$ cat src/rtl/div_stage_if.sv
// div_stage_if: issue and writeback signal bundle between the execute stage and the iterative divider.
interface div_stage_if #(
    parameter int XLEN = 32,
    parameter int TAGW = 7
);
    logic            div_en;
    logic            kill;
    logic [1:0]      funct3;
    logic [XLEN-1:0] r_RD1;
    logic [XLEN-1:0] r_RD2;
    logic [TAGW-1:0] tailE;
    logic [4:0]      r_WA;
    logic [XLEN-1:0] PC_plus4E;
    logic            busy;
    logic [4:0]      r_WA_pend;
    logic            div_done;
    logic [XLEN-1:0] result;
    logic [4:0]      r_WA_DV;
    logic [TAGW-1:0] tail_DV;
    logic [XLEN-1:0] PC_plus4DV;

    modport master (
        output div_en, kill, funct3, r_RD1, r_RD2, tailE, r_WA, PC_plus4E,
        input  busy, r_WA_pend, div_done, result, r_WA_DV, tail_DV, PC_plus4DV
    );

    modport slave (
        input  div_en, kill, funct3, r_RD1, r_RD2, tailE, r_WA, PC_plus4E,
        output busy, r_WA_pend, div_done, result, r_WA_DV, tail_DV, PC_plus4DV
    );
endinterface

$ cat src/rtl/div_stage.sv
// div_stage: iterative RV32M DIV/DIVU/REM/REMU, one restoring step per cycle on operand magnitudes.
module div_stage #(
    parameter int XLEN      = 32,
    parameter int TAGW      = 7,
    parameter bit EARLY_OUT = 1
) (
    input logic        clk,
    input logic        rstn,
    div_stage_if.slave bus
);
    localparam int CW = $clog2(XLEN);
    localparam logic [XLEN-1:0] MIN = {1'b1, {(XLEN-1){1'b0}}};

    typedef enum logic [1:0] {IDLE, CALC, DONE} state_t;

    state_t          state;
    logic [CW-1:0]   count;
    logic [XLEN-1:0] q, rem, dvs, spec_val;
    logic            rem_op, neg_q, neg_r, spec;
    logic            sgn, a_neg, b_neg, spec_in;
    logic [XLEN-1:0] spec_in_val, q_nx, rem_nx, q_fin, rem_fin;
    logic [XLEN:0]   sh, diff;

    always_comb begin
        sgn         = !bus.funct3[0];
        a_neg       = sgn && bus.r_RD1[XLEN-1];
        b_neg       = sgn && bus.r_RD2[XLEN-1];
        spec_in     = bus.r_RD2 == '0 || (sgn && bus.r_RD1 == MIN && bus.r_RD2 == '1);
        spec_in_val = bus.r_RD2 == '0 ? (bus.funct3[1] ? bus.r_RD1 : '1) : (bus.funct3[1] ? '0 : MIN);
        // q shifts its MSB into the partial remainder as the quotient bits fill from the bottom
        sh          = {rem, q[XLEN-1]};
        diff        = sh - {1'b0, dvs};
        rem_nx      = diff[XLEN] ? sh[XLEN-1:0] : diff[XLEN-1:0];
        q_nx        = {q[XLEN-2:0], !diff[XLEN]};
        q_fin       = neg_q ? -q_nx : q_nx;
        rem_fin     = neg_r ? -rem_nx : rem_nx;
    end

    always_ff @(posedge clk) begin
        if (!rstn) begin
            state          <= IDLE;
            count          <= '0;
            q              <= '0;
            rem            <= '0;
            dvs            <= '0;
            spec_val       <= '0;
            rem_op         <= 1'b0;
            neg_q          <= 1'b0;
            neg_r          <= 1'b0;
            spec           <= 1'b0;
            bus.result     <= '0;
            bus.r_WA_DV    <= '0;
            bus.tail_DV    <= '0;
            bus.PC_plus4DV <= '0;
        end else if (bus.kill) begin
            state <= IDLE;
            count <= '0;
        end else if (state == IDLE) begin
            if (bus.div_en) begin
                state          <= (EARLY_OUT && spec_in) ? DONE : CALC;
                count          <= '0;
                q              <= a_neg ? -bus.r_RD1 : bus.r_RD1;
                rem            <= '0;
                dvs            <= b_neg ? -bus.r_RD2 : bus.r_RD2;
                spec           <= spec_in;
                spec_val       <= spec_in_val;
                rem_op         <= bus.funct3[1];
                neg_q          <= a_neg ^ b_neg;
                neg_r          <= a_neg;
                bus.r_WA_DV    <= bus.r_WA;
                bus.tail_DV    <= bus.tailE;
                bus.PC_plus4DV <= bus.PC_plus4E;
                if (EARLY_OUT && spec_in) bus.result <= spec_in_val;
            end
        end else if (state == CALC) begin
            q     <= q_nx;
            rem   <= rem_nx;
            count <= count + 1'b1;
            if (count == CW'(XLEN-1)) begin
                state      <= DONE;
                bus.result <= spec ? spec_val : rem_op ? rem_fin : q_fin;
            end
        end else begin
            state <= IDLE;
        end
    end

    assign bus.busy      = state != IDLE;
    assign bus.r_WA_pend = state != IDLE ? bus.r_WA_DV : '0;
    // a flush landing in the DONE cycle must swallow the completion pulse immediately
    assign bus.div_done  = state == DONE && !bus.kill;
endmodule

$ cat src/flat_wrapper.sv
// flat-port wrapper written by rule: the top's interface ports become plain ports
module div_stage_flat 
#(
    parameter int XLEN      = 32,
    parameter int TAGW      = 7,
    parameter bit EARLY_OUT = 1
)
  (clk, rstn, bus_div_en, bus_kill, bus_funct3, bus_r_RD1, bus_r_RD2, bus_tailE, bus_r_WA, bus_PC_plus4E, bus_busy, bus_r_WA_pend, bus_div_done, bus_result, bus_r_WA_DV, bus_tail_DV, bus_PC_plus4DV);
  div_stage_if #(.XLEN(XLEN), .TAGW(TAGW)) bus_i ();
  input logic clk;
  input logic rstn;
  input wire logic [$bits(bus_i.div_en)-1:0] bus_div_en;
  input wire logic [$bits(bus_i.kill)-1:0] bus_kill;
  input wire logic [$bits(bus_i.funct3)-1:0] bus_funct3;
  input wire logic [$bits(bus_i.r_RD1)-1:0] bus_r_RD1;
  input wire logic [$bits(bus_i.r_RD2)-1:0] bus_r_RD2;
  input wire logic [$bits(bus_i.tailE)-1:0] bus_tailE;
  input wire logic [$bits(bus_i.r_WA)-1:0] bus_r_WA;
  input wire logic [$bits(bus_i.PC_plus4E)-1:0] bus_PC_plus4E;
  output wire logic [$bits(bus_i.busy)-1:0] bus_busy;
  output wire logic [$bits(bus_i.r_WA_pend)-1:0] bus_r_WA_pend;
  output wire logic [$bits(bus_i.div_done)-1:0] bus_div_done;
  output wire logic [$bits(bus_i.result)-1:0] bus_result;
  output wire logic [$bits(bus_i.r_WA_DV)-1:0] bus_r_WA_DV;
  output wire logic [$bits(bus_i.tail_DV)-1:0] bus_tail_DV;
  output wire logic [$bits(bus_i.PC_plus4DV)-1:0] bus_PC_plus4DV;
  assign bus_i.div_en = bus_div_en;
  assign bus_i.kill = bus_kill;
  assign bus_i.funct3 = bus_funct3;
  assign bus_i.r_RD1 = bus_r_RD1;
  assign bus_i.r_RD2 = bus_r_RD2;
  assign bus_i.tailE = bus_tailE;
  assign bus_i.r_WA = bus_r_WA;
  assign bus_i.PC_plus4E = bus_PC_plus4E;
  assign bus_busy = bus_i.busy;
  assign bus_r_WA_pend = bus_i.r_WA_pend;
  assign bus_div_done = bus_i.div_done;
  assign bus_result = bus_i.result;
  assign bus_r_WA_DV = bus_i.r_WA_DV;
  assign bus_tail_DV = bus_i.tail_DV;
  assign bus_PC_plus4DV = bus_i.PC_plus4DV;
  div_stage #(.XLEN(XLEN), .TAGW(TAGW), .EARLY_OUT(EARLY_OUT)) u_core (.clk(clk), .rstn(rstn), .bus(bus_i));
endmodule
$ cat config.mk
export PLATFORM = ihp-sg13g2
export DESIGN_NAME = div_stage_flat
export DESIGN_NICKNAME = d
export VERILOG_FILES = /design/src/rtl/div_stage_if.sv /design/src/rtl/div_stage.sv /design/src/flat_wrapper.sv
export SDC_FILE = /design/constraint.sdc
export NUM_CORES = 1
export LEC_CHECK = 0
export BUFFER_PORTS_ARGS = -buffer_cell sg13g2_buf_2
export CORE_AREA = 18 18 203 344
export CTS_BUF_LIST = sg13g2_buf_4
export CTS_CLUSTER_SIZE = 4
export DETAILED_ROUTE_END_ITERATION = 10
export DIE_AREA = 0 0 221 362
export GPL_ROUTABILITY_DRIVEN = 1
export PLACE_DENSITY = 0.8
export SLEW_MARGIN = 0
export SYNTH_ARGS = -nofsm -noshare
export SYNTH_HDL_FRONTEND = slang
export SYNTH_SLANG_ARGS = --single-unit
$ cat constraint.sdc
create_clock -name clk -period 4.6 [get_ports clk]
set_clock_uncertainty 0.05 [all_clocks]
set_input_delay 0.92 -clock clk [delete_from_list [all_inputs] [get_ports clk]]
set_output_delay 0.92 -clock clk [all_outputs]
set_load 0.03 [all_outputs]
Word level (Yosys, flattened, before mapping) --
Index checks and enable logic that the tools add are counted.
Word-level totals: bits in registers 215, output and inout bits 83
Operators by class: equality and inequality tests 8, add/sub/neg operators 6, mux-type cells 30, bitwise gates (word level) 3, reduce and logical (&&, ||, !) cells 20
Operators with widths (count):
- $mux 32 | 21
- $neg 32->32 | 4
- $eq 32x32->1 const B | 2
- $sub 33x32->33 | 1
- $logic_not 32->1 | 1
- $mux 5 | 4
- $mux 2 | 5
- $reduce_and 3->1 | 2
- $reduce_bool 2->1 | 3
- $add 5x1->5 const B | 1
- $eq 5x5->1 const B | 1
- $logic_and 1x1->1 | 5
- $reduce_and 5->1 | 1
- $reduce_and 2->1 | 2
- $logic_not 1->1 | 3
- $ne 3x2->1 const B | 1
- $eq 2x1->1 const B | 1
- $eq 2x2->1 const B | 1
- $logic_not 2->1 | 1
- $ne 2x1->1 const B | 1
- $ne 2x2->1 const B | 1
- $not 1->1 | 2
- $reduce_or 2->1 | 1
- $logic_or 1x1->1 | 1
- $xor 1x1->1 | 1

Logic depth before layout (Yosys ltp) --
Gate-level depths: netlist of the first run.
depth in word-level cells 9, gate-level depth with buffers 27, mapped depth without buffers 16

Worst setup path after synthesis of the first run --
No wires, ideal clock.
path kind input to register, from input port bus_r_RD2[0], to register, netlist name u_core.bus.result[31], stages 22, slack 1.032 ns, arrival 3.392 ns, cells stage by stage buf_2 nor4_2 and4_1 buf_2 and4_1 buf_1 nand4_1 or4_1 buf_2 nor4_2 nand4_1 nor3_1 nor2b_1 buf_2 nor2_1 mux2_1 or2_1 buf_2 nand2b_1 a21oi_1 o21ai_1 o21ai_1
On the way: longest elaborated chain between the ends 5, elaborated cells between the ends (all ways) 10, classes of those cells 2 x eq/ne; 4 x mux; 4 x reduce/logical
RTL lines:
- from (decl) | RTL line flat_wrapper.sv:16 | input wire logic [$bits(bus_i.r_RD2)-1:0] bus_r_RD2;
- $eq 32x32->1 or $logic_not 32->1 (tied branches) | RTL line div_stage.sv:28, div_stage.sv:29
- $logic_and 1x1->1 or $mux 32 (tied branches) | RTL line div_stage.sv:28, div_stage.sv:29
- $logic_or 1x1->1 or $mux 32 (tied branches) | RTL line div_stage.sv:28, div_stage.sv:73
- $ne 2x1->1 (no source line) or $mux 32 (tied branches)
- $reduce_and 5->1 (no source line) or $mux 32 (tied branches)
Several ways; a longest one is shown, not always the timed one. The select of a mux whose other input is x is not followed. A chain may end at the register's enable or synchronous reset.

Worst setup path in the final report of the first run --
from register u_core.dvs[12], to register, netlist name u_core.bus.result[31]
On the way: longest elaborated chain between the ends 9, elaborated cells between the ends (all ways) 12, classes of those cells 3 x add/sub; 8 x mux; 1 x reduce/logical
RTL lines:
- from (decl) | RTL line div_stage.sv:18 | logic [XLEN-1:0] q, rem, dvs, spec_val;
- from (signal assigned) | RTL line div_stage.sv:64 | dvs <= b_neg ? -bus.r_RD2 : bus.r_RD2;
- $sub 33x32->33 * | RTL line div_stage.sv:32 | diff = sh - {1'b0, dvs};
- $mux 32 or $logic_not 1->1 (tied branches) | RTL line div_stage.sv:33, div_stage.sv:34
- $neg 32->32, on equally long branches | RTL line div_stage.sv:36, div_stage.sv:35
- $mux 32, on equally long branches | RTL line div_stage.sv:36, div_stage.sv:35
- $mux 32 * (2 in series) | RTL line div_stage.sv:81 | bus.result <= spec ? spec_val : rem_op ? rem_fin : q_fin;
- $mux 32 * | RTL line div_stage.sv:79 | if (count == CW'(XLEN-1)) begin
- $mux 32 * | RTL line div_stage.sv:75 | end else if (state == CALC) begin
- $mux 32 * | RTL line div_stage.sv:58 | end else if (state == IDLE) begin
Every way passes the cells marked *; elsewhere a longest branch is shown, timed or not. The select of a mux whose other input is x is not followed.

==> summary.md, run 1 <==
The run finished with clean final reports. The flow inserted 0 tap cells. With fillers left out, the area of the finished cells amounts to 33200 um^2. Measured in cells, the most critical reg-to-reg path has a length of 18.

The tools report the number of antenna violations at the first check in global routing as 0. The tools report the required arrival time at the worst endpoint as 4830 ps. The most numerous cell type found on the critical path is a221oi_1. Traced cell by cell, the critical path runs through nand2b_1, nand3_1, a221oi_1, a221oi_1, a21oi_1, nand3_1, a221oi_1, buf_2, buf_1, nand2b_1, xnor2_1, a221oi_1, nand4_1, or4_1, nor4_2, and3_2, mux2_1, o21ai_1. On the critical path, the stage with the largest delay is an instance of a221oi_1.

The maximum fanout along the worst path was 7; the horizontal die dimension was 221 um. The starting density of the core came out at 0.501. TritonCTS built the clock tree.

The largest stage delay on the critical path is 440 ps. The setup path with the least slack is of type register to register. For this design the static power due to leakage is 1.78 uW. The clock slew seen by the registers of the worst setup and hold paths is 40 ps, and the setup fix buffers added after clock tree synthesis is 0. The launching element type of the critical path was a register.

The post-synthesis sequential area ratio is 0.351, and the fraction of the mapped netlist area in compound gates is 0.169. The floorplan step set the die height to 362 um. The fraction of synthesized cell area in xor and xnor cells was 0.0754; the remaining design rule violation count was 0. In this run the worst hold path is classified as register to register.

The worst register-to-register path ends at u_core.bus.result[31]. The area fraction in and, or, nand and nor cells after synthesis is 0.302. Compared with the post-synthesis result, the final layout area differs by 10.6%. At the pin with the least slew margin, the transition time is 465 ps. Dividing the detail-routed wire length by the instance count gives 27.4 um.

The post-synthesis cell type count was 40; the max-slew headroom at the worst pin was 0.815. The tools report the startpoint of the most critical setup path as u_core.dvs[12]. The number of global-route vias before repair is 16.0k. After the last flow step, the layout net total stands at 2833.

Setup repair after global routing left no endpoint under its margin. The fraction of final layout cells with drive strength greater than 1 was 0.104. The initialized floorplan defines 86 standard-cell rows.

Clock tree synthesis found a total of 215 sinks. For the total of cells resized after clock tree synthesis, the log shows 0. The logs give 0 for the number of buffers inserted for hold repair after clock tree synthesis and 30000 um^2 for the cell area after synthesis.

For the data arrival time of the critical path, the log shows 4280 ps. The first TritonRoute pass finished after 5 iterations. The tools report the number of buffers on the longest clock path as 3. In the final timing run, aggregate negative setup slack is 0 ps.

Summing over every cut layer, the via total after detailed routing is 17.5k. The tools report the worst flop-to-flop path startpoint as u_core.dvs[12]. The filler cells instantiated in the layout total 3509. The logs give 32300 um^2 for the total placed instance area and 0 for the remaining antenna violation count. The final worst-path cycle share works out to 0.881.

Buffers inserted during clock tree synthesis total 63. Global-route Metal2 utilization: 0.330. In the final layout, the multi-input gates occupy 16600 um^2. The main combinational cell family by area after synthesis is simple AND/OR/NAND/NOR gates. The Metal4 layer usage reported by global route is 0.0200.

The tools report the global-route Metal3 utilization as 0.151. The logs give 0.120 for the global-route usage over all layers and 74500 um for the wire length after detailed routing. Setup violations remaining at the end of the flow were counted as 0.

The highest-utilization routing layer at the global route stage was Metal2. Based on the critical path, the design can be clocked at up to 0.247 GHz. For the area of the die, the log shows 80000 um^2. The pin count of the biggest net entering global routing came out at 9. Critical path endpoint category: a register.

Power consumption: 4290 uW. The global placement routability congestion is 0.541, and the footprint of the flip-flops and latches is 10500 um^2. The hold violation count in the final report is 0, and the count of synthesis-stage warnings from yosys is 1.

The synthesized area per cell came out at 12.8 um^2. Port buffering added 196 buffers. The end of the critical path is u_core.bus.result[31]. In the synthesized netlist, the number of instances is 2352. The max-slew violation count was 0; the total of flip-flops plus latches after synthesis was 215. The number of max-fanout violations in the final report was 0; the slack of the worst reg-to-reg path was 550 ps. Portion of netlist area occupied by mux cells: 0.00604. For this run the aggregate overflow at the end of global routing stands at 0. The detailed-route vias per instance works out to 6.42. The detailed router finished its first iteration with 1733 violations.

The clock period could shrink to 4050 ps. For this design the ratio of total power to cell area is 129 nW/um^2. For the worst-skew pair, the clock arrives at the later sink with an insertion delay of 410 ps. The run gives 197 as the count of pins on the block boundary. The run gives 0 as the antenna diode count. The first-pass GRT wire length is 112000 um. The most used flip-flop cell after synthesis is dfrbpq_1. The core outline area was 59900 um^2. Summed over all nets, the half-perimeter wirelength after detailed placement is 61700 um. The cell sitting at the root of the clock tree is a buf_4. For the number of maximum-capacitance violations, the log shows 0.

The run gives 2.09 mV as the maximum ir drop on the vdd rail. The run gives 3 as the number of H-tree levels.
[cell usage in the layout, fill, tap and decap left out, types with 13 or more instances in the layout]
master and count:
xor2_1 50, nand2b_1 69, nor2_1 351, a22oi_1 38, xnor2_1 106, inv_1 82, a21o_1 23, nor4_1 24
and3_1 13, dfrbpq_1 215, nand3_1 58, buf_2 197, tiehi 215, o21ai_1 178, buf_4 65, nand2_1 231
buf_1 187, nor2b_1 55, a21oi_1 264, a221oi_1 24, or2_1 33, nand4_1 29, and2_1 24, nor3_1 117
or4_1 17
[registers in the layout, indices dropped and copies added (netlist names)]
signal                 cells
u_core.bus.PC_plus4DV     32
u_core.bus.result         32
u_core.dvs                32
u_core.q                  32
u_core.rem                32
u_core.spec_val           32
u_core.bus.tail_DV         7
u_core.bus.r_WA_DV         5
u_core.count               5
u_core.state               2
u_core.neg_q               1
u_core.neg_r               1
u_core.rem_op              1
u_core.spec                1
[cell type report]
type	count	area share
sequential	215	0.317
multi-input combinational	1758	0.499
clock buffer	65	0.0284
timing repair buffer	384	0.0946
clock inverter	1	0.000164
tie	215	0.0470
inverter	82	0.0135
[critical path, delay by kind of cell, from the launching register on]
family                    cells  cell delay, ps
muxes                         1             170
buffers and inverters         2             350
xor gates and xnor gates      1             120
DFF                           1             260
and+or+nand+nor               8            1700
AOI/OAI and AO/OA             6            1280
[logic make-up (layout without fill, tap and decap cells)]
group / count (synthesis) / after routing
simple gates: 1064 / 1064
flops: 215 / 215
mux: 10 / 10
xor+xnor: 156 / 156
compound gates: 528 / 528
buf+inv: 378 / 532
other cells: 1 / 215
[through the flow]
step                      cells  setup slack (ps)  hold WS, ps  utilization
after global placement     2654               486          233        0.539
final                      2720               545          250        0.554
after floorplan            2566              1030          224            -
after detailed placement   2654               418          240        0.539
after CTS                  2720               537          251        0.554
after global routing       2720               135          264        0.554
[Yosys cell counts, types with 24 or more instances]
cell type,n,share of area
dfrbpq_1,215,0.35
or2_1,33,0.010
nand3_1,58,0.018
inv_1,81,0.015
xnor2_1,106,0.051
nand4_1,29,0.011
nand2b_1,69,0.021
and2_1,24,0.0072
o21ai_1,178,0.054
nand2_1,231,0.056
buf_1,232,0.056
a22oi_1,38,0.014
a221oi_1,24,0.012
a21oi_1,264,0.080
nor2b_1,55,0.017
xor2_1,50,0.024
nor2_1,351,0.085
buf_2,41,0.012
nor3_1,117,0.035
nor4_1,24,0.0087
[power breakdown]
group | internal, uW | switching [uW]
Combinational | 233 | 396
Clock | 515 | 502
Sequential | 2600 | 42.3
Total | 3350 | 940
[worst min path at each step]
stage                               from                        end  cells past startpoint
3_3_place_gp         u_core.spec_val[24]        u_core.spec_val[24]                      2
4_1_cts        u_core.bus.PC_plus4DV[13]  u_core.bus.PC_plus4DV[13]                      2
6_report       u_core.bus.PC_plus4DV[13]  u_core.bus.PC_plus4DV[13]                      2
3_5_place_dp   u_core.bus.PC_plus4DV[13]  u_core.bus.PC_plus4DV[13]                      2
5_1_grt        u_core.bus.PC_plus4DV[15]  u_core.bus.PC_plus4DV[15]                      2
2_1_floorplan        u_core.spec_val[28]        u_core.spec_val[28]                      2
[layer usage]
metal / vias up / wire length [um]
Metal5: - / 82
Metal2: 7999 / 39200
Metal1: 8473 / -
Metal3: 976 / 26900
Metal4: 13 / 8250
Note: power is estimated with default switching activity, not from simulation.
==> inputs of run 2 (changes only) <==
--- a/config.mk
+++ b/config.mk
@@ -5,12 +5,14 @@
 export SDC_FILE = /design/constraint.sdc
 export NUM_CORES = 1
 export LEC_CHECK = 0
+export ABC_AREA = 1
 export BUFFER_PORTS_ARGS = -buffer_cell sg13g2_buf_2
-export CORE_AREA = 18 18 203 344
+export CAP_MARGIN = 20
+export CORE_AREA = 18 18 192 324
 export CTS_BUF_LIST = sg13g2_buf_4
 export CTS_CLUSTER_SIZE = 4
 export DETAILED_ROUTE_END_ITERATION = 10
-export DIE_AREA = 0 0 221 362
+export DIE_AREA = 0 0 210 342
 export GPL_ROUTABILITY_DRIVEN = 1
 export PLACE_DENSITY = 0.8
 export SLEW_MARGIN = 0
==> run 2 against run 1 <==
Compared with the run above: sequential cell count is the same; non-clock buffer count increased by 102; total power increased by 3.0%; synthesized area shrank 12%; largest cell class unchanged; setup slack worse by 500 ps; combinational power rose by 16%; die area is 10% lower; cell count fell by 1.1%; via count down 11%; design area decreased by 3.8%.
==> summary.md, run 2 <==
Sorting the synthesized cells by how often they occur yields a21oi_1 (385), o21ai_1 (278), inv_1 (247). Summed over all layers, the routed wires come to 61500 um. Summed over all layers, the global routing overflow is 0.

The number of iterations in the first detailed-routing pass came out at 5. Clock tree synthesis inserted a total of 63 buffers. The insertion delay of the later-clocked pin in the worst-skew pair is 410 ps.

TritonCTS built the clock tree. At the end of the flow, the number of nets in the layout was 2804. The tools report the critical path endpoint category as a register. Fraction of the mapped netlist area in compound gates: 0.246. The most used flip-flop cell after synthesis is dfrbpq_1. The number of antenna diodes in the final layout is 0.

The run gives 0.503 as the starting density of the core. The post-synthesis sequential area ratio was 0.399. The run gives 80 as the floorplan row count. Worst min-delay path category: register to register. The library cell appearing most often on the critical path was nand2_2. Of all nets on the critical path, the largest fanout is 3.

The final worst-path cycle share was 0.990; the portion of netlist area occupied by mux cells was 0. By area the synthesized netlist is led by dfrbpq_1 (40%), a21oi_1 (13%), o21ai_1 (9.5%), nand2_1 (6.6%), inv_1 (5.1%). The half-perimeter wire length after placement is 50400 um, and the worst reg-to-reg path cell count is 53. The worst-case IR drop observed on VDD is 4.80 mV. In the layout the commonest cells are a21oi_1 (374), o21ai_1 (278), buf_1 (262). Compared with the post-synthesis result, the final layout area differs by 21.0%.

The global placement routability congestion is 0.570. The footprint of the flip-flops and latches was 10500 um^2. The worst setup path is launched from a register. a21oi_1 is the most common cell in the netlist.

The cell sitting at the root of the clock tree is a buf_4. Summing all multi-input logic gate instances after layout gives 13500 um^2. The DRC violation total after the first TritonRoute iteration is 1212, and the total of flip-flops plus latches after synthesis is 215.

For the number of H-tree levels, the log shows 3. Entering global routing, the biggest net connects 9 pins. The tools report the worst flop-to-flop path startpoint as u_core.dvs[1].

After detailed routing, the average wire length per cell comes to 22.8 um. The number of maximum-capacitance violations was 0; the ratio of total power to cell area was 138 nW/um^2. The main combinational cell family by area after synthesis is compound AO/OA/AOI/OAI gates.

Static timing analysis puts the maximum clock frequency at 0.219 GHz. The largest stage delay on the critical path works out to 190 ps. The logs give 2907 for the final-layout fill cell count and 1 for the count of synthesis-stage warnings from yosys. Number of global-route vias before repair: 14.6k. Dividing the synthesized area by the synthesized cell count gives 12.7 um^2.

The horizontal die dimension works out to 210 um. The actual slew at the worst max-slew pin was 566 ps. The fraction of synthesized cell area in xor and xnor cells came out at 0.0522. The core region is 52500 um^2. The logs give 0 for the max-slew violation count and 197 for the count of pins on the block boundary.

The area fraction in and, or, nand and nor cells after synthesis works out to 0.206. After synthesis the cells add up to 26400 um^2. Global-route usage over all layers: 0.111. The run finished with clean final reports. For the via total after detailed routing, the log shows 15.6k.

The tightest hold margin was 239 ps; the detailed-route vias per instance was 5.80. After clock tree synthesis, the clock-pin slew on the worst setup and hold paths is 40 ps. The die boundary height is 342 um, and the shortest period the worst path allows is 4560 ps. The post-synthesis cell type count is 32. The run gives 3 as the number of buffers on the longest clock path. The total number of clock tree sinks came out at 215.

STA puts the critical path data arrival time at 4780 ps. Setup repair after global routing could not meet its margin everywhere. Tracing the worst setup path back leads to its startpoint at u_core.dvs[1]. The number of placed instances, taps included, is 2597.

The detail route stage leaves a number of antenna-violating nets equal to 0. The run gives 71800 um^2 as the area of the die. The remaining design rule violation count was 0. Most frequent standard cell in the layout excluding fill and tap cells: a21oi_1. The first global-routing pass estimated 94500 um of wire.

The logs give 0 for the number of max-fanout violations in the final report and 0 for the number of antenna violations at the first check in global routing. The fraction of post-synthesis cell area in the top cell type by area was 0.399; the number of instances in the synthesized netlist was 2078. The finished layout holds 2691 standard cells, fillers aside. Summed over all cells, the static leakage comes to 1.43 uW.

The fraction of final layout cells with drive strength greater than 1 was 0.145. Origin of the worst min-delay path: u_core.count[1]. The required arrival time at the worst endpoint is 4820 ps, and the number of cells traversed by the worst hold path is 2.

The count of buffers inserted at the top-level ports was 196; the final setup violation count was 0. The flow inserted 0 tap cells. The logs give 0 for the hold violation count in the final report and 0.774 for the max-slew headroom at the worst pin.

The worst setup path is of the register to register kind. The largest individual stage delay along the critical path comes from the cell dfrbpq_2. The largest total area in the synthesized netlist belongs to dfrbpq_1.
-- run 2: cell count changes in the layout (fill, tap and decap cells not counted), moves of 33 or more --
| cell | before | now |
|---|---|---|
| a21oi_1 | 264 | 374 |
| buf_1 | 187 | 262 |
| inv_1 | 82 | 246 |
| nand2_2 | 1 | 53 |
| nor2_1 | 351 | 163 |
| nor2b_1 | 55 | 20 |
| nor3_1 | 117 | 22 |
| o21ai_1 | 178 | 278 |
| or2_1 | 33 | 0 |
| xnor2_1 | 106 | 69 |
-- run 2: worst max-delay path: cells and delay by family, from the launching register on --
kind | cells | cell delay, ps
AND/OR/NAND/NOR | 44 | 3220
buffers and inverters | 6 | 560
AO/OA/AOI/OAI | 3 | 400
flip-flops | 1 | 190
-- run 2: cells by family after synthesis --
| family | count (synthesis) |
|---|---|
| and+or+nand+nor | 659 |
| buffers and inverters | 405 |
| xor gates and xnor gates | 95 |
| other | 1 |
| DFF | 215 |
| AOI/OAI and AO/OA | 703 |
-- run 2: path summary, 6_finish.rpt --
check	endpoint	slack, ps
max	u_core.bus.result[31]	40
min	u_core.count[1]	240
max reg2reg	u_core.bus.result[31]	40
min reg2reg	u_core.count[1]	240
-- run 2: what timing repair did --
| action | CTS | global route |
|---|---|---|
| setup endpoints to repair | 8 | 40 |
| hold buffers | 0 | 0 |
| gates resized for setup | 0 | 51 |
| gates cloned | 0 | 0 |
| pin swaps | 1 | 31 |
| setup buffers | 3 | 27 |
-- run 2: report_power, final --
group / internal (uW) / switching [uW]
Clock: 515 / 489
Combinational: 274 / 457
Sequential: 2640 / 43.1
Total: 3430 / 989
-- run 2: layout make-up --
class,count,share of cell area
Sequential cell,215,0.330
Tie cell,215,0.0488
Inverter,252,0.0435
Clock inverter,1,0.000170
Multi-Input combinational cell,1457,0.422
Timing Repair Buffer,486,0.126
Clock buffer,65,0.0295
-- run 2: through the flow --
stage	power, uW	setup WS [ps]	TNS [ps]	utilization	cell area (um^2)
6_report	4420	43.8	0	0.608	32000
5_1_grt	4590	-341	-4240	0.608	32000
4_1_cts	4380	24.5	0	0.600	31500
3_5_place_dp	3390	-92.8	-1700	0.582	30600
3_3_place_gp	3370	33.1	0	0.582	30600
2_1_floorplan	3150	421	0	-	28000
-- run 2: layer usage --
layer	GRT usage	vias to the layer above	wire length, um
Metal1	-	7991	-
Metal2	0.309	7001	33400
Metal3	0.150	601	24000
Metal4	0.00245	2	4030
Metal5	0	-	8
==> inputs of run 3 (changes only) <==
--- a/config.mk
+++ b/config.mk
@@ -14,7 +14,7 @@
 export DETAILED_ROUTE_END_ITERATION = 10
 export DIE_AREA = 0 0 210 342
 export GPL_ROUTABILITY_DRIVEN = 1
-export PLACE_DENSITY = 0.8
+export PLACE_DENSITY = 0.71
 export SLEW_MARGIN = 0
 export SYNTH_ARGS = -nofsm -noshare
 export SYNTH_HDL_FRONTEND = slang
==> run 3 against run 2 <==
Compared with the run above: first-iteration DRC count is 26% lower; cell count is 0.26% higher; sequential share of layout area is 0.052 points lower; critical path depth is 3 lower; total power hardly changed; global-route usage is 0.060 points higher; utilization is 0.086 points higher; non-clock buffer count is 7 higher; die area stayed put; maximum frequency is 0.40% higher; critical endpoint is now u_core.bus.result[26]; highest routed layer unchanged.
==> summary.md, run 3 (synthesis results as in run 2) <==
Largest stage delay on the critical path: 200 ps. The final worst-path cycle share is 0.987. Antenna diode count: 0. The number of antenna violations at the first check in global routing came out at 0. The floorplan has 80 rows. In this run the clock root is driven by a buf_4. The max-slew violation count came out at 0. Launching element type of the critical path: a register. The max-slew headroom at the worst pin was 0.764. The switching power as a share of total power is 0.225. The post-detailed-route wirelength per cell works out to 22.5 um. The internal power of the cells totals 3430 uW. The global placement routability congestion was 0.568.

For this run, design rule violations remaining after detail routing come to 0. The fraction of power consumed by the clock network was 0.230. Once detail routing completed, the nets flagged for antenna violations numbered 0. The first-pass GRT wire length is 95000 um, and the utilization of the core after routing is 0.609.

The die is 210 um wide. Global-route usage over all layers: 0.111. For this run, the detailed router's first-pass iteration total came to 5. The fraction of final layout cells with drive strength greater than 1 was 0.144. The final layout contains 2811 nets.

After clock tree synthesis, the clock-pin slew on the worst setup and hold paths is 40 ps. Clock tree synthesis found a total of 215 sinks. For the data arrival time of the critical path, the log shows 4770 ps. The library cell appearing most often on the critical path is nand2_2. Buffers placed on the I/O ports in this run total 196.

The slowest cell on the critical path was dfrbpq_1. The tools report the insertion delay of the later-clocked pin in the worst-skew pair as 420 ps. Setup repair after global routing could not meet its margin everywhere. The worst min-delay path category was register to register.

The H-tree was split into 3 levels. For the pin with the worst max-slew slack, the measured transition is 591 ps. In this run, the number of DRC markers left after iteration 0 of detailed routing was 894.

The run finished with clean final reports. Broken down by cell family, the worst path's largest delay share belongs to simple AND/OR/NAND/NOR gates. The region available for standard cell placement spans 52500 um^2. The via total after detailed routing is 15.2k.

Most frequent standard cell in the layout excluding fill and tap cells: a21oi_1. STA puts the critical path data required time at 4830 ps. For the smallest setup slack after layout, the log shows 61.9 ps. Area of the die: 71800 um^2. Across the VDD grid, the largest voltage drop is 3.59 mV. Entering global routing, the biggest net connects 9 pins. The run gives 60700 um as the wire length after detailed routing.

The critical path endpoint category was a register. TritonCTS built the clock tree. The starting density of the core was 0.503; the maximum fanout along the worst path was 4. The shortest period the worst path allows was 4540 ps. The run gives 0.606 as the sequential share of power. The number of buffers inserted for hold repair after clock tree synthesis is 0.

The logs give 0.220 GHz for the maximum clock frequency and 50000 um for the half-perimeter wire length after placement. The floorplan step set the die height to 342 um. The final setup violation count is 0. The hold violation count in the final report was 0; the number of maximum-capacitance violations was 0. Dividing the detail-routed via count by the number of cells gives 5.63.

The flow inserted 0 tap cells. For the share of power burned in combinational logic, the log shows 0.164. For this design the static power due to leakage is 1.40 uW. For the count of pins on the block boundary, the log shows 197.

At the placement stage, the worst setup path has a slack of -130 ps. The run gives 0 as the overflow left after global routing. Relative to the synthesized area, the layout overhead comes to 21.1%. The number of max-fanout violations in the final report was 0. For this design the ratio of total power to cell area is 138 nW/um^2. In this run the deepest clock path goes through 3 buffers. Leaving out fill and tap cells, the most frequent cells in the layout are a21oi_1 (373), o21ai_1 (278), buf_1 (268). Together, buffers and inverters on the worst path number 5. The number of global-route vias before repair came out at 14.8k. By startpoint and endpoint, the worst setup path is classified as register to register.

Switching component of the power: 993 uW. Clock tree synthesis inserted a total of 63 buffers.
run 3: changes by cell type in the layout (fill, tap and decap cells not counted), moves of 2 or more:
cell / before / now
nor2_2: 7 / 9
buf_1: 262 / 268
nor3_1: 22 / 25
nor3_2: 14 / 11
buf_4: 75 / 71
nor2_1: 163 / 161
buf_2: 211 / 215
run 3: layout make-up:
cell class                      count  area [um^2]
Multi-Input combinational cell   1457        13500
Sequential cell                   215        10500
Timing Repair Buffer              493         4080
Clock buffer                       65          943
Fill cell                        2988        20500
Clock inverter                      1         5.44
Tie cell                          215         1560
Inverter                          252         1400
run 3: path summary, 6_finish.rpt:
check / end / slack (ps) / cells after the start / startpoint
setup / recovery: u_core.bus.result[26] / 60 / 50 / u_core.rem[0]
hold reg to reg: u_core.count[2] / 250 / 2 / u_core.count[2]
hold / removal: u_core.count[2] / 250 / 2 / u_core.count[2]
setup reg to reg: u_core.bus.result[26] / 60 / 50 / u_core.rem[0]
run 3: power groups by stage:
stage | sequential, uW | combinational [uW] | clock, uW
3_3_place_gp | 2710 | 670 | 0
4_1_cts | 2680 | 687 | 1020
5_1_grt | 2690 | 803 | 1100
2_1_floorplan | 2720 | 432 | 0
6_report | 2680 | 723 | 1020
3_5_place_dp | 2710 | 683 | 0
run 3: stage by stage:
step / power [uW] / hold slack, ps / cell area (um^2) / instances / TNS (ps)
after floorplan: 3150 / 215 / 28000 / 2292 / 0
after global placement: 3380 / 226 / 30700 / 2612 / -246
after detailed placement: 3390 / 233 / 30700 / 2612 / -2530
after CTS: 4390 / 246 / 31600 / 2678 / 0
after global routing: 4590 / 255 / 32000 / 2698 / -4510
final: 4420 / 249 / 32000 / 2698 / 0
run 3: worst reg2reg max path: cells and delay by family, from the launching register on:
kind	cells	stage delay [ps]
compound gates	3	370
flops	1	200
xor+xnor	1	100
simple gates	41	3170
buf+inv	5	490
run 3: timing repair:
item                       in CTS  in global routing
setup buffers                   0                 21
setup endpoints to repair       0                 44
resized for setup               0                 53
run 3: layer usage:
metal	global-route usage	routed length, um
Metal2	0.301	33800
Metal3	0.158	24400
Metal4	0.00252	2410
Metal5	0	16
